### src/rtl/counter_sched_pkg.sv
// rtl/counter_sched_pkg.sv - shared types and constants for the counter scheduler
package counter_sched_pkg;

  localparam int unsigned SYNC_LAT_DEF = 2;
  localparam int unsigned CNT_W        = 8;

  typedef enum logic [2:0] {
    ST_IDLE   = 3'd0,
    ST_LOAD   = 3'd1,
    ST_LWAIT  = 3'd2,
    ST_RUN    = 3'd3,
    ST_SETTLE = 3'd4,
    ST_CHECK  = 3'd5
  } state_e;

  // Number of count steps from start to target, modulo 2^CNT_W.
  function automatic logic [CNT_W-1:0] count_distance(
    input logic [CNT_W-1:0] start,
    input logic [CNT_W-1:0] target,
    input logic             dir_up
  );
    return dir_up ? (target - start) : (start - target);
  endfunction

endpackage

### src/rtl/rr_arbiter2.sv
// rtl/rr_arbiter2.sv - two-requester round-robin arbiter with explicit advance
module rr_arbiter2 (
  input  logic       clk_i,
  input  logic       reset_i,
  input  logic [1:0] req_i,
  input  logic       advance_i,
  output logic [1:0] grant_o
);

  logic prio_q;
  logic prio_d;

  // Priority flips to the other requester each time an operation completes.
  always_comb begin
    prio_d = prio_q;
    if (advance_i) begin
      prio_d = ~prio_q;
    end
  end

  // Priority pointer; requester 0 is favoured out of reset.
  always_ff @(posedge clk_i) begin
    if (reset_i) begin
      prio_q <= 1'b0;
    end else begin
      prio_q <= prio_d;
    end
  end

  // Favoured requester wins if asking, otherwise the other one.
  always_comb begin
    grant_o = 2'b00;
    if (req_i[prio_q]) begin
      grant_o[prio_q] = 1'b1;
    end else if (req_i[~prio_q]) begin
      grant_o[~prio_q] = 1'b1;
    end
  end

endmodule

### src/rtl/counter_sched.sv
// rtl/counter_sched.sv - schedules two requesters onto one synchronized up/down counter
module counter_sched
  import counter_sched_pkg::*;
#(
  parameter int unsigned SYNC_LAT = SYNC_LAT_DEF
) (
  input  logic                  clk_i,
  input  logic                  reset_i,
  input  logic [1:0]            req_i,
  input  logic [1:0][CNT_W-1:0] req_start_i,
  input  logic [1:0][CNT_W-1:0] req_target_i,
  input  logic [1:0]            req_dir_i,
  output logic [1:0]            grant_o,
  output logic [1:0]            done_o,
  output logic                  err_o,
  output logic                  busy_o,
  output logic                  cnt_load_o,
  output logic                  cnt_pause_o,
  output logic                  cnt_dir_o,
  output logic [CNT_W-1:0]      cnt_parallel_in_o,
  input  logic [CNT_W-1:0]      cnt_value_i
);

  // Timer reload for the synchronizer wait states (SYNC_LAT+1 cycles each).
  localparam logic [CNT_W-1:0] WAIT_LAST = CNT_W'(SYNC_LAT);

  state_e           state_q, state_d;
  logic [CNT_W-1:0] timer_q, timer_d;
  logic [1:0]       grant_q;
  logic [CNT_W-1:0] start_q, target_q, dist_q;
  logic             dir_q;
  logic [1:0]       arb_gnt;
  logic             arb_sel;
  logic             advance;

  rr_arbiter2 u_arb (
    .clk_i     (clk_i),
    .reset_i   (reset_i),
    .req_i     (req_i),
    .advance_i (advance),
    .grant_o   (arb_gnt)
  );

  assign arb_sel = arb_gnt[1];

  // State and shared wait/run down-counter.
  always_ff @(posedge clk_i) begin
    if (reset_i) begin
      state_q <= ST_IDLE;
      timer_q <= '0;
    end else begin
      state_q <= state_d;
      timer_q <= timer_d;
    end
  end

  // Sequencing: one timer counts down each timed state to zero, then moves on.
  always_comb begin
    state_d = state_q;
    timer_d = timer_q;
    case (state_q)
      ST_IDLE: begin
        if (|req_i) begin
          state_d = ST_LOAD;
        end
      end
      ST_LOAD: begin
        state_d = ST_LWAIT;
        timer_d = WAIT_LAST;
      end
      ST_LWAIT: begin
        if (timer_q != '0) begin
          timer_d = timer_q - 1'b1;
        end else if (dist_q == '0) begin
          state_d = ST_SETTLE;
          timer_d = WAIT_LAST;
        end else begin
          state_d = ST_RUN;
          timer_d = dist_q - 1'b1;
        end
      end
      ST_RUN: begin
        if (timer_q != '0) begin
          timer_d = timer_q - 1'b1;
        end else begin
          state_d = ST_SETTLE;
          timer_d = WAIT_LAST;
        end
      end
      ST_SETTLE: begin
        if (timer_q != '0) begin
          timer_d = timer_q - 1'b1;
        end else begin
          state_d = ST_CHECK;
        end
      end
      ST_CHECK: begin
        state_d = ST_IDLE;
      end
      default: begin
        state_d = ST_IDLE;
      end
    endcase
  end

  // Owner and its operation parameters are captured once at grant and held to CHECK.
  always_ff @(posedge clk_i) begin
    if (reset_i) begin
      grant_q  <= 2'b00;
      start_q  <= '0;
      target_q <= '0;
      dir_q    <= 1'b0;
      dist_q   <= '0;
    end else if (state_q == ST_IDLE && (|req_i)) begin
      grant_q  <= arb_gnt;
      start_q  <= req_start_i[arb_sel];
      target_q <= req_target_i[arb_sel];
      dir_q    <= req_dir_i[arb_sel];
      dist_q   <= count_distance(req_start_i[arb_sel], req_target_i[arb_sel],
                                 req_dir_i[arb_sel]);
    end else if (state_q == ST_CHECK) begin
      grant_q  <= 2'b00;
    end
  end

  // Outputs decoded from state or taken from the captured registers only.
  always_comb begin
    busy_o      = (state_q != ST_IDLE);
    cnt_load_o  = (state_q == ST_LOAD);
    cnt_pause_o = (state_q != ST_RUN);
    advance     = (state_q == ST_CHECK);
    done_o      = (state_q == ST_CHECK) ? grant_q : 2'b00;
    err_o       = (state_q == ST_CHECK) && (cnt_value_i != target_q);
  end

  assign grant_o           = grant_q;
  assign cnt_dir_o         = dir_q;
  assign cnt_parallel_in_o = start_q;

endmodule

### config.mk
export PLATFORM = ihp-sg13g2
export DESIGN_NAME = counter_sched
export DESIGN_NICKNAME = d
export VERILOG_FILES = /design/src/rtl/counter_sched_pkg.sv /design/src/rtl/rr_arbiter2.sv /design/src/rtl/counter_sched.sv
export SDC_FILE = /design/constraint.sdc
export NUM_CORES = 1
export LEC_CHECK = 0
export ABC_CLOCK_PERIOD_IN_PS = 2600
export BUFFER_PORTS_ARGS = -buffer_cell sg13g2_buf_2
export CAP_MARGIN = 5
export CORE_MARGIN = 30
export CORE_UTILIZATION = 53
export DETAILED_ROUTE_END_ITERATION = 6
export PLACE_DENSITY = 0.76
export SKIP_CTS_REPAIR_TIMING = 1
export SYNTH_ARGS = -nofsm -noshare
export SYNTH_HDL_FRONTEND = slang
export SYNTH_SLANG_ARGS = --single-unit
### constraint.sdc
create_clock -name clk_i -period 2.6 [get_ports clk_i]
set_input_delay 0.52 -clock clk_i [delete_from_list [all_inputs] [get_ports clk_i]]
set_output_delay 0.52 -clock clk_i [all_outputs]
set_load 0.03 [all_outputs]
==> results.md, run 1 <==
- Once layout is complete, the utilization of the core stands at 0.6147.
- The final hold violation count is 0.
- At the later pin of the worst-skew pair, clock insertion delay measures around 0.22 ns.
- The first-pass GRT wire length is about 22 mm.
- Power spread over the standard cell area amounts to ~380 nW/um^2.
- The xor/xnor share of the synthesized area is 0.05553.
- The capture instance of the worst register-to-register path is dist_q[7].
- The required time of the critical path is 2.70 ns.
- The timing-limited maximum frequency is between 0.5 and 0.6 GHz.
- The maximum level of the CTS H-tree is 3.
- After synthesis, the largest family of logic cells by area is simple AND/OR/NAND/NOR gates.
- The number of core rows is 28.
- In the final layout, the share of cells above drive strength 1 is 0.1587.
- The tool flagged a number of max-cap violations equal to 0.
- The start of the worst register-to-register path is u_arb.prio_q.
- For hold timing, the worst endpoint is cnt_parallel_in_o[1].
- The number of antenna violations at the first check in global routing is 0.
- The cell chosen for the clock root is sg13g2_buf_4.
- Along the worst path, the maximum fanout reaches 8.
- Port buffering added 62 buffers.
- Setup repair after global routing left no endpoint under its margin.
- The basic-gate share of the synthesized area counting and, or, nand and nor cells is 0.3442.
- Counting the fill cells in the layout gives 688.
- The die height is between 150 and 200 um.
- For the final database, setup skew stands at ~0.0066 ns.
- The startpoint identified for the worst hold timing path is cnt_parallel_in_o[1].
- After detailed routing, the total wire length is between 10 and 15 mm.
- The cell area that synthesis handed to floorplanning was between 6000 and 7000 sq um.
- The number of slew-limit violations in the final report is 0.
- In the routed layout, each cell is associated on average with a via count of between 6 and 7.
- The number of global-route vias before repair is 3470.
- The run finished with clean final reports.
- The floorplan step defined a die boundary enclosing 28500 sq um.
- The cell with the biggest individual delay on the critical path is sg13g2_a221oi_1.
- The flow inserted 0 tap cells.
- The setup total negative slack is 0 ns.
- The number of design-rule violations left by the first detailed-router iteration is 253.
- Once detailed placement completed, the half-perimeter wirelength came to between 10 and 15 mm.
- Counting I/O delays and the setup requirement, the final critical path takes a little under 2 ns.
- Headroom to the max-slew limit came out at 0.8177.
- The aggregate global routing overflow is 0.
- The first TritonRoute pass finished after 5 iterations.
- The max-fanout violation count is 0.
- The category of the critical setup timing path is input port to flip-flop.
- The initial core utilization is 0.5465.
- The routed wirelength normalized by instance count is approximately 24 um.
- The arrival time reported for the critical path endpoint is 2.03 ns.
- In the finished design, the share of the clock period the worst path needs comes to 0.7401.
- The mean instance size in the synthesized netlist is ~13 sq um.
- In the routed design, unresolved DRC markers number 0.
- The CTS tree is done.
- The share of synthesized area occupied by flip-flops and latches is 0.3045.
- For the pin with the worst max-slew slack, the measured transition is between 0.4 and 0.5 ns.
- The finished cells cover slightly above 7000 sq um.
- The flip-flop cell with the highest count after synthesis is sg13g2_dfrbpq_1.
- The core footprint is around 11000 sq um.
- After clock tree synthesis, the clock-pin slew on the worst setup and hold paths is ~0.040 ns.
- The sort of element at the end of the critical path is a flip-flop.
- The clock passes through at most 2 buffers.
- The die is ~170 um wide.
- The routability congestion estimate is 0.5495.
- The placement-stage cell area is 6922 sq um.
- The buffer and inverter count on the worst path is 1.
- IR analysis of the VDD net gives a maximum drop of ~0.0069 V.
- After technology mapping, the gate count stands at approximately 480.
- The element type at the critical path start is an input port.
- The count of endpoints failing setup in the final report is 0.
- Summed over all cells, the static leakage comes to 296.3 nW.
- The count of different cell masters after synthesis is 39.
- The layout-stage area growth over the synthesis result is 12.49%.
- The number of clock buffers added by TritonCTS is 9.
- Across all layers, the routed design uses 3579 vias.
- Measured against the total synthesized area, the mux share comes to 0.02024.
- The count of warnings emitted by yosys is 1.
- During I/O placement, the number of pins put on the boundary was 63.
- Along the worst hold path, the cell count comes to 2.
- The largest incremental delay on the critical path is 0.42 ns.
- The number of nets with antenna violations after detailed routing is 0.
- The antenna diode count is 0.
- For this run, the post-layout net count is 633.
- The number of cells on the worst reg-to-reg path is 9.
- The maximum number of pins on one net before global-route repair is 9.
- The cell family contributing the most delay on the critical path is simple AND/OR/NAND/NOR gates.
- The number of storage elements in the synthesis netlist is 39.
- The min-delay analysis places its worst path in the category flip-flop to flip-flop.
- Walking the worst path, the cells encountered are buf_2 > nor2b_2 > nor2_2 > mux2_1 > a221oi_1 > nor3_1 > nor4_2 > a21oi_1 > nor3_2.
- Across all register-to-register paths, the minimum setup slack is between 0.8 and 0.9 ns.
- The complex-gate fraction of the synthesized area is 0.1951.
- Across every metal layer, demand over resource in global routing totals 0.06543.
- The number of sinks handled by clock tree synthesis is 39.
-- cells in the final DEF, fill, tap and decap left out --
cell type	instances
sg13g2_a21oi_1	52
sg13g2_nor4_2	3
sg13g2_tiehi	39
sg13g2_nor3_2	3
sg13g2_a21o_1	6
sg13g2_inv_8	1
sg13g2_nand4_1	2
sg13g2_and3_1	7
sg13g2_nand2b_1	16
sg13g2_or4_1	3
sg13g2_or3_1	4
sg13g2_and2_1	11
sg13g2_or2_1	2
sg13g2_buf_4	9
sg13g2_nand2b_2	4
sg13g2_dfrbpq_1	39
sg13g2_buf_2	62
sg13g2_buf_1	28
sg13g2_xnor2_1	11
sg13g2_nor2_1	65
sg13g2_inv_2	2
sg13g2_inv_1	14
sg13g2_mux2_1	7
sg13g2_o21ai_1	39
sg13g2_nand2_1	45
sg13g2_nand3_1	12
sg13g2_xor2_1	13
sg13g2_a221oi_1	9
sg13g2_a21oi_2	5
sg13g2_nor2b_1	18
sg13g2_nor2b_2	2
sg13g2_and4_1	1
sg13g2_nor3_1	27
sg13g2_or4_2	1
sg13g2_a22oi_1	11
sg13g2_nor2_2	1
sg13g2_nor4_1	9
sg13g2_nand3b_1	3
-- layout make-up --
type,instances,area [sq um],share of cell area
Clock buffer,9,130.6,0.01851
Tie cell,39,283.0,0.04010
Clock inverter,1,5.443,0.0007712
Inverter,16,103.4,0.01465
Timing Repair Buffer,90,765.7,0.1085
Sequential cell,39,1911,0.2707
Multi-Input combinational cell,392,3859,0.5468
-- power breakdown --
group / switching (mW) / total [mW] / internal, mW
clock network: 0.135 / 0.263 / 0.128
registers: 0.105 / 1.18 / 1.08
logic: 0.749 / 1.22 / 0.472
total: 0.989 / 2.67 / 1.68
-- cells by family after synthesis --
| kind of cell | after synthesis |
|---|---|
| other | 1 |
| multiplexers | 7 |
| XOR/XNOR | 24 |
| buffers and inverters | 52 |
| AND/OR/NAND/NOR | 239 |
| flip-flops | 39 |
| AO/OA/AOI/OAI | 122 |
-- how the worst max path moves through the flow --
stage	from	endpoint	slack, ns	cells after the start
final	req_i[0]	dist_q[7]	0.68	9
after global routing	req_i[0]	dist_q[6]	0.59	9
after detailed placement	req_i[0]	dist_q[7]	0.45	9
after floorplan	req_i[1]	dist_q[6]	0.92	10
after CTS	req_i[0]	dist_q[7]	0.69	9
after global placement	req_i[0]	dist_q[7]	0.54	9
-- per-layer routing --
layer   GRT usage  vias to the layer above  wire (um)
Metal1          -                     1865          -
Metal2     0.1576                     1595       6880
Metal3     0.1084                      114       6491
Metal4   0.001100                        5        574
Metal5          0                        -         26
-- worst min-delay path, delay by kind of cell, from the launching register on --
kind / cells / cell delay, ns
compound gates: 1 / 0.07
simple gates: 1 / 0.03
flops: 1 / 0.18
-- cells in the mapped netlist, types with 8 or more instances --
master	instances	area, sq um
sg13g2_nor2_1	65	471.7
sg13g2_a21oi_1	52	471.7
sg13g2_nand2_1	45	326.6
sg13g2_dfrbpq_1	39	1911
sg13g2_o21ai_1	39	353.8
sg13g2_nor3_1	27	244.9
sg13g2_buf_1	18	130.6
sg13g2_nor2b_1	18	163.3
sg13g2_nand2b_1	16	145.2
sg13g2_inv_1	13	70.76
sg13g2_xor2_1	13	188.7
sg13g2_nand3_1	12	108.9
sg13g2_a22oi_1	11	119.3
sg13g2_and2_1	11	99.79
sg13g2_xnor2_1	11	159.7
sg13g2_a221oi_1	9	130.6
sg13g2_nor4_1	9	97.98
sg13g2_buf_2	8	72.58
-- sequential cells by signal, summed over array words and instances, names as in the netlist --
| register | cells |
|---|---|
| timer_q | 8 |
| target_q | 8 |
| grant_o | 2 |
| state_q | 3 |
| dist_q | 8 |
| u_arb.prio_q | 1 |
| cnt_dir_o | 1 |
| cnt_parallel_in_o | 8 |
-- metrics by stage --
step / power (mW) / hold WS [ns] / cells / setup WS [ns]
final: 2.665 / 0.3123 / 586 / 0.6757
after CTS: 2.675 / 0.3134 / 586 / 0.6946
after global routing: 2.840 / 0.3215 / 586 / 0.5867
after global placement: 2.365 / 0.2964 / 576 / 0.5430
after floorplan: 2.104 / 0.2815 / 522 / 0.9243
after detailed placement: 2.403 / 0.3017 / 576 / 0.4510
Power figures use the tool's default switching activity.
==> run 2: changes to the inputs <==
--- a/config.mk
+++ b/config.mk
@@ -5,13 +5,14 @@
 export SDC_FILE = /design/constraint.sdc
 export NUM_CORES = 1
 export LEC_CHECK = 0
-export ABC_CLOCK_PERIOD_IN_PS = 2600
+export ABC_AREA = 1
+export ABC_CLOCK_PERIOD_IN_PS = 2000
 export BUFFER_PORTS_ARGS = -buffer_cell sg13g2_buf_2
 export CAP_MARGIN = 5
 export CORE_MARGIN = 30
 export CORE_UTILIZATION = 53
 export DETAILED_ROUTE_END_ITERATION = 6
-export PLACE_DENSITY = 0.76
+export PLACE_DENSITY = 0.78
 export SKIP_CTS_REPAIR_TIMING = 1
 export SYNTH_ARGS = -nofsm -noshare
 export SYNTH_HDL_FRONTEND = slang
==> constraint.sdc (replaced) <==
create_clock -name clk_i -period 2 [get_ports clk_i]
set_input_delay 0.4 -clock clk_i [delete_from_list [all_inputs] [get_ports clk_i]]
set_output_delay 0.4 -clock clk_i [all_outputs]
set_load 0.03 [all_outputs]
==> results.md, run 2 <==
- The run finished with clean final reports.
- The initial core utilization is 0.5388.
- The count of different cell masters after synthesis is 27.
- The first-pass GRT wire length is 15.80 mm.
- Global routing finished with a remaining overflow of 0.
- CTS built an H-tree with a depth of 3.
- The arrival time reported for the critical path endpoint is 1.75 ns.
- The clock-pin transition on the worst setup and hold timing paths is about 0.04 ns.
- The final layout net count is 545.
- The tree is rooted in a sg13g2_buf_4.
- Counting flops and latches in the post-synthesis netlist gives 39.
- Among the stages of the critical path, the cell type that occurs most often is sg13g2_nor2_1.
- Summed over all nets, wire length on Metal3 after detailed routing comes to ~4.3 mm.
- For this block, the initial DRC count from the detailed router was between 100 and 150.
- The average via count per standard cell is ~5.3.
- For this run, the total global-route usage over all layers was measured as 0.05719.
- Summing all placed instances gives a cell area of about 5700 sq um.
- In the post-synthesis netlist, the biggest area contributors are sg13g2_dfrbpq_1, sg13g2_o21ai_1, sg13g2_a21oi_1, sg13g2_nand2_1, sg13g2_nor2_1.
- Leaving out fill and tap cells, the most frequent cells in the layout are sg13g2_buf_2, sg13g2_o21ai_1, sg13g2_nand2_1.
- The detailed-routing iteration count for the pre-antenna-repair pass is 4.
- The top-level port count is 63.
- Measured along the y axis, the die boundary spans 155.6 um.
- The number of core rows is 25.
- The design received a total of 0 well taps at floorplan.
- Setup repair after global routing left no endpoint under its margin.
- Data on the critical path is required at its endpoint by 2.09 ns.
- The routed layout has around 2700 vias.
- Leaving out fill and tap cells, the most frequent cell in the layout is sg13g2_buf_2.
- The worst max-slew margin expressed relative to the limit is 0.8532.
- Across the routed clock network, the largest skew measured is between 0.004 and 0.005 ns.
- The largest fanout of any net on the critical path is 5.
- In the routed design, unresolved DRC markers number 0.
- The max-fanout violation count is 0.
- The worst setup path is captured at a flip-flop.
- The count of warnings emitted by yosys is 1.
- For this design the ratio of total power to cell area is approximately 520 nW/um^2.
- The routability congestion estimate is roughly 0.55.
- The final hold violation count is 0.
- The number of slew-limit violations in the final report is 0.
- The largest individual stage delay along the critical path comes from the cell sg13g2_dfrbpq_1.
- Counting instances in the post-synthesis netlist gives the leading cell types as sg13g2_o21ai_1, sg13g2_nand2_1, sg13g2_a21oi_1.
- Wires add up to between 10 and 15 mm.
- TritonCTS created 9 clock buffers.
- The repair_antennas step left the layout with diodes totalling 0.
- The core footprint is 8981 sq um.
- The number of instances in the placed design is 488.
- The critical path goes through nor2_1 > inv_1 > nor2_1 > inv_1 > nor2_1 > inv_1 > nor2_2 > nand2b_1 > nor2_1 > nand2b_2 > inv_1 > nand2_1 > a21oi_1 > nor2_1 > a21oi_1.
- The area taken by multi-input logic gates is approximately 2600 sq um.
- The final standard cell count with taps included and fillers excluded is ~500.
- The CTS tree is done.
- Among cell families on the critical path, the largest total delay comes from simple AND/OR/NAND/NOR gates.
- Setup violations remaining at the end of the flow were counted as 0.
- The post-synthesis cell count is ~380.
- The floorplan step defined a die boundary enclosing roughly 24000 sq um.
- The worst setup path is launched from a flip-flop.
- The number of nets with antenna violations after detailed routing is 0.
- The number of antenna violations at the first check in global routing is 0.
- Timing would allow up to approximately 0.6 GHz.
- The fraction of layout instances using a drive strength above 1 is 0.1908.
- The final cell area excluding filler cells is 5870 sq um.
- Input and output buffers added on the ports amount to just over 60.
- The time the final worst path needs with I/O delays and setup is approximately 1.7 ns.
- The buffer and inverter count on the worst path is 4.
- At the later pin of the worst-skew pair, clock insertion delay measures between 0.2 and 0.25 ns.
- The number of global-route vias before repair is 2613.
- The maximum number of pins on one net before global-route repair is 9.
- Summed over all cells, the static leakage comes to about 220 nW.
- The largest incremental delay on the critical path is 0.20 ns.
- The type of the most critical hold path is flip-flop to flip-flop.
- The setup total negative slack is 0 ns.
- Clock tree synthesis found a total of 39 sinks.
- For the pin with the worst max-slew slack, the measured transition is ~0.37 ns.
- After detailed routing, the wire length on Metal2 is about 5.6 mm.
- The category of the critical setup timing path is flip-flop to flip-flop.
- The post-synthesis instance area is roughly 4800 sq um.
- The Metal4 wire length is 197 um.
- The routed wirelength normalized by instance count is 20.26 um.
- The number of maximum-capacitance constraint violations is 0.
- The die extent in x is ~160 um.
- The largest vdd supply drop is 0.006418 V.
- The mean instance size in the synthesized netlist is around 13 sq um.
- The clock passes through at most 2 buffers.
- The share of the cycle needed by the critical path after routing is 0.8275.
- The most used flip-flop cell after synthesis is sg13g2_dfrbpq_1.
- The number of fillers in the final layout is around 480.
- The sequential cells in the finished layout cover a total of about 1900 sq um.
- The share of synthesized area occupied by flip-flops and latches is 0.3948.
- The area growth from synthesis to layout is 21.30%.
- Yosys instantiated no cell more often than sg13g2_o21ai_1.
- The top-area cell type share of the netlist area is 0.3948.
- The half-perimeter wire length after detailed placement is 8.467 mm.
- The dominant cell type by area after synthesis is sg13g2_dfrbpq_1.
-- run 2: cell count changes after synthesis, sizes merged, moves of 9 or more --
cell	before	now
inv	16	40
buf	36	12
nor4	12	2
and2	11	0
nor2b	20	10
nor2	66	46
o21ai	39	55
a21oi	57	48
nand2	45	65
nor3	30	5
-- run 2: worst reg2reg max path: cells and delay by family, from the launching register on --
| family | cells | stage delay, ns |
|---|---|---|
| DFF | 1 | 0.20 |
| buffers and inverters | 4 | 0.30 |
| AOI/OAI and AO/OA | 2 | 0.19 |
| and+or+nand+nor | 9 | 0.81 |
-- run 2: kinds of logic (layout without fill, tap and decap cells) --
kind of cell / count (synthesis) / after routing / synth area share
buffers and inverters: 52 / 133 / 0.07387
xor gates and xnor gates: 14 / 14 / 0.04200
DFF: 39 / 39 / 0.3948
AOI/OAI and AO/OA: 107 / 107 / 0.2040
other: 1 / 39 / 0.001500
and+or+nand+nor: 166 / 166 / 0.2838
-- run 2: path summary, 6_finish.rpt --
kind                              endpoint       start  slack [ns]  depth (start not counted)
worst min-delay path            timer_q[7]  timer_q[7]        0.30                          2
worst min register to register  timer_q[7]  timer_q[7]        0.30                          2
worst max-delay path            timer_q[4]  timer_q[0]        0.34                         15
worst max register to register  timer_q[4]  timer_q[0]        0.34                         15
-- run 2: where the power goes --
part	internal (mW)	switching, mW	total, mW
registers	1.43	0.131	1.56
logic	0.424	0.716	1.14
clock network	0.167	0.182	0.349
-- run 2: per-layer routing --
metal / up-vias / GRT usage / part of all wire
Metal4: 0 / 0.0007540 / 0.020
Metal5: - / 0 / 0
Metal1: 1467 / - / -
Metal2: 1139 / 0.1429 / 0.55
Metal3: 48 / 0.09099 / 0.43
-- run 2: cell type report --
cell class / count / share of cell area
inverters: 40 / 0.03895
clock inverters: 1 / 0.0009274
flip-flops and latches: 39 / 0.3255
repair buffers: 83 / 0.1274
clock buffers: 9 / 0.02226
tie cells: 39 / 0.04822
multi-input cells: 287 / 0.4368
-- run 2: through the flow --
step	hold slack (ns)	total power [mW]	setup WS [ns]	util
CTS	0.3034	3.069	0.3478	0.6535
global placement	0.2888	2.676	0.1691	0.6384
detailed placement	0.2915	2.714	0.1179	0.6384
finish	0.3040	3.051	0.3450	0.6535
global route	0.3232	3.242	0.1439	0.6535
floorplan	0.2691	2.371	0.4278	-
==> run 3: changes to the inputs <==
--- a/config.mk
+++ b/config.mk
@@ -6,13 +6,13 @@
 export NUM_CORES = 1
 export LEC_CHECK = 0
 export ABC_AREA = 1
-export ABC_CLOCK_PERIOD_IN_PS = 2000
+export ABC_CLOCK_PERIOD_IN_PS = 1400
 export BUFFER_PORTS_ARGS = -buffer_cell sg13g2_buf_2
 export CAP_MARGIN = 5
 export CORE_MARGIN = 30
-export CORE_UTILIZATION = 53
+export CORE_UTILIZATION = 51
 export DETAILED_ROUTE_END_ITERATION = 6
-export PLACE_DENSITY = 0.78
+export PLACE_DENSITY = 0.79
 export SKIP_CTS_REPAIR_TIMING = 1
 export SYNTH_ARGS = -nofsm -noshare
 export SYNTH_HDL_FRONTEND = slang
==> constraint.sdc (replaced) <==
create_clock -name clk_i -period 1.4 [get_ports clk_i]
set_input_delay 0.28 -clock clk_i [delete_from_list [all_inputs] [get_ports clk_i]]
set_output_delay 0.28 -clock clk_i [all_outputs]
set_load 0.03 [all_outputs]
==> results.md, run 3 (synthesis gave the netlist of run 2 again) <==
- The run finished, with violations left.
- The final reports fail on setup timing.
- From left edge to right edge, the die measures 157.4 um.
- The placement-stage cell area is 6310 sq um.
- The static power due to leakage is 187.1 nW.
- After routing the design area is slightly below 7000 sq um.
- For this floorplan the total number of well-tap instances is 0.
- Across every metal layer, demand over resource in global routing totals 0.06185.
- Clock-pin slew was measured on the worst setup and hold paths at around 0.04 ns.
- Across all hold checks on the routed design, the worst slack comes to approximately 0.22 ns.
- The DRC violation count after routing is 0.
- Across all setup checks in the final design, the least slack found is -0.1731 ns.
- The number of antenna violations at the first check in global routing is 0.
- Setup violations remaining at the end of the flow were counted as 5.
- The antenna diode count is 0.
- The setup total negative slack is -0.5135 ns.
- The top-level port count is 63.
- Across all register-to-register paths, the minimum setup slack is -0.17 ns.
- The max-fanout violation count is 0.
- The net switching power figure is ~1.7 mW.
- The maximum number of pins on one net before global-route repair is 9.
- Using the TritonRoute via totals, the vias-per-cell ratio works out to ~5.1.
- Summing all multi-input logic gate instances after layout gives between 2000 and 3000 sq um.
- The Metal4 wire length is approximately 530 um.
- The half-perimeter wire length after detailed placement is just over 9 mm.
- The initial core utilization is 0.5281.
- After floorplanning, the core was sized to cover around 9200 sq um.
- The sink of the worst hold path is grant_o[0].
- Relative to the synthesized area, the layout overhead comes to 41.06%.
- Leaving out fill and tap cells, the most frequent cells in the layout are sg13g2_buf_1, sg13g2_buf_2, sg13g2_o21ai_1.
- From bottom edge to top edge, the die measures 157.4 um.
- The combinational fraction of design power is 0.448.
- The time the final worst path needs with I/O delays and setup is about 1.6 ns.
- The number of global-route vias before repair is between 2000 and 3000.
- The tree is rooted in a sg13g2_buf_4.
- The layout has roughly 450 filler cells.
- The routability congestion estimate is between 0.5 and 0.6.
- Wires add up to 11.68 mm.
- After the last flow step, the layout net total stands at 639.
- The startpoint identified for the worst register-to-register timing path is u_arb.prio_q.
- Internal power comes to about 3.2 mW.
- Power comes to about 5 mW.
- The longest clock path from root to sink contains 2 buffers.
- Setup repair after global routing could not meet its margin everywhere.
- In the final layout, flip-flops and latches occupy ~1900 sq um.
- STA classifies the critical path startpoint as a flip-flop.
- The type of the most critical hold path is input port to flip-flop.
- The transition time at the pin with the least slew margin is just over 0.2 ns.
- The largest vdd supply drop is roughly 0.0085 V.
- The routed wire length on Metal3 is around 4.6 mm.
- The die covers 24780 sq um.
- Along the worst hold path, the cell count comes to 2.
- The number of nets with antenna violations after detailed routing is 0.
- Dividing the detail-routed wire length by the instance count gives around 20 um.
- The final standard cell count with taps included and fillers excluded is slightly below 600.
- The detailed-routing iteration count for the pre-antenna-repair pass is 4.
- TritonCTS built the clock tree.
- The total power divided by cell area is just over 700 nW/um^2.
- The number of slew-limit violations in the final report is 0.
- The clock share of power is 0.100.
- The capture instance of the worst register-to-register path is dist_q[7].
- The arrival time reported for the critical path endpoint is around 1.7 ns.
- After floorplanning, the core was divided into 25 placement rows.
- The number of maximum-capacitance constraint violations is 0.
- For this run, the top clock speed supported by timing is approximately 0.64 GHz.
- The largest fanout of any net on the critical path is 6.
- The number of sinks handled by clock tree synthesis is 39.
- The category of the critical setup timing path is flip-flop to flip-flop.
- Clock skew on the completed layout was measured at between 0.007 and 0.008 ns.
- The first-pass GRT wire length is roughly 17 mm.
- STA classifies the critical path endpoint as a flip-flop.
- The share of the cycle needed by the critical path after routing is 1.124.
- The sequential group share of total power is 0.452.
- The count of buffers inserted at the top-level ports is 62.
- The number of cells on the worst reg-to-reg path is 19.
- The worst hold path begins at reset_i.
- Measured against its own limit, the worst slew margin works out to 0.9174.
- The number of design-rule violations left by the first detailed-router iteration is 170.
- The maximum level of the CTS H-tree is 3.
- The library cell used most frequently in the layout, excluding fill and tap cells, is sg13g2_buf_1.
- The number of clock buffers inserted by TritonCTS is 9.
- At the worst endpoint, the required time is 1.51 ns.
- Including well taps, the total number of placed cells is 561.
- The fraction of layout instances using a drive strength above 1 is 0.2686.
- Of the total power, the share spent switching nets is 0.3473.
- Global routing finished with a remaining overflow of 0.
- The final hold violation count is 0.
- The clock latency on the worst-skew pair is ~0.23 ns.
- The sum of routed wire segments on Metal2 is around 6.5 mm.
- The total via count in the routed design is a little over 3000.
[run 3: cell types whose count changed in the layout (fill, tap and decap cells not counted), moves of 4 or more]
| cell | previous run | this run |
|---|---|---|
| sg13g2_nand2_2 | 13 | 23 |
| sg13g2_buf_8 | 2 | 6 |
| sg13g2_nor2_1 | 43 | 27 |
| sg13g2_buf_2 | 62 | 72 |
| sg13g2_nor2_2 | 3 | 19 |
| sg13g2_buf_1 | 19 | 99 |
| sg13g2_inv_2 | 3 | 12 |
| sg13g2_a21oi_2 | 1 | 8 |
| sg13g2_nand2_1 | 52 | 42 |
| sg13g2_a21oi_1 | 47 | 40 |
| sg13g2_inv_1 | 37 | 27 |
[run 3: layout make-up]
type | instances | share of cell area
Sequential cell | 39 | 0.2804
Multi-Input combinational cell | 287 | 0.3998
Tie cell | 39 | 0.04147
Inverter | 40 | 0.03668
Clock buffer | 9 | 0.01914
Timing Repair Buffer | 177 | 0.2217
Clock inverter | 1 | 0.0007974
[run 3: through the flow]
| step | util | setup slack [ns] |
|---|---|---|
| final | 0.7450 | -0.1731 |
| after floorplan | - | -0.05216 |
| after global routing | 0.7450 | -0.2875 |
| after global placement | 0.6887 | -0.2308 |
| after detailed placement | 0.6887 | -0.3265 |
| after CTS | 0.7036 | -0.2381 |
[run 3: metal layers]
layer   up-vias  global-route usage  share of wire
Metal5        -                   0              0
Metal4        0            0.001857          0.045
Metal3       89             0.09008           0.40
Metal2     1287              0.1642           0.56
Metal1     1664                   -              -
[run 3: worst max path at each step]
stage                 start         to  slack (ns)  depth (start not counted)
5_1_grt        u_arb.prio_q  dist_q[7]       -0.29                         17
6_report       u_arb.prio_q  dist_q[7]       -0.17                         19
2_1_floorplan      req_i[0]  dist_q[7]       -0.05                         15
3_5_place_dp       req_i[0]  dist_q[7]       -0.33                         18
3_3_place_gp       req_i[0]  dist_q[7]       -0.23                         18
4_1_cts        u_arb.prio_q  dist_q[7]       -0.24                         18
[run 3: worst max-delay path: stages (launching register included)]
cell and delay [ns]:
sg13g2_dfrbpq_2 0.21, sg13g2_inv_4 0.03, sg13g2_nand2_2 0.03, sg13g2_nand2_2 0.11, sg13g2_buf_2 0.11, sg13g2_nand2_1 0.05
sg13g2_nand2_2 0.08, sg13g2_nor2_2 0.10, sg13g2_nor2_2 0.06, sg13g2_nand2_2 0.04, sg13g2_nand3_1 0.06, sg13g2_nand2_1 0.06
sg13g2_nand3_1 0.12, sg13g2_nand2_1 0.07, sg13g2_nand2_2 0.07, sg13g2_nand2_2 0.05, sg13g2_nand2_2 0.05, sg13g2_nand2_2 0.04
sg13g2_nand2_2 0.05, sg13g2_a21oi_2 0.05
[run 3: power groups by stage]
stage | logic (mW) | clock network [mW] | registers, mW
floorplan | 1.08 | 0 | 2.31
global placement | 1.84 | 0 | 2.23
detailed placement | 1.90 | 0 | 2.24
CTS | 1.91 | 0.513 | 2.22
global route | 2.43 | 0.551 | 2.26
finish | 2.22 | 0.495 | 2.24
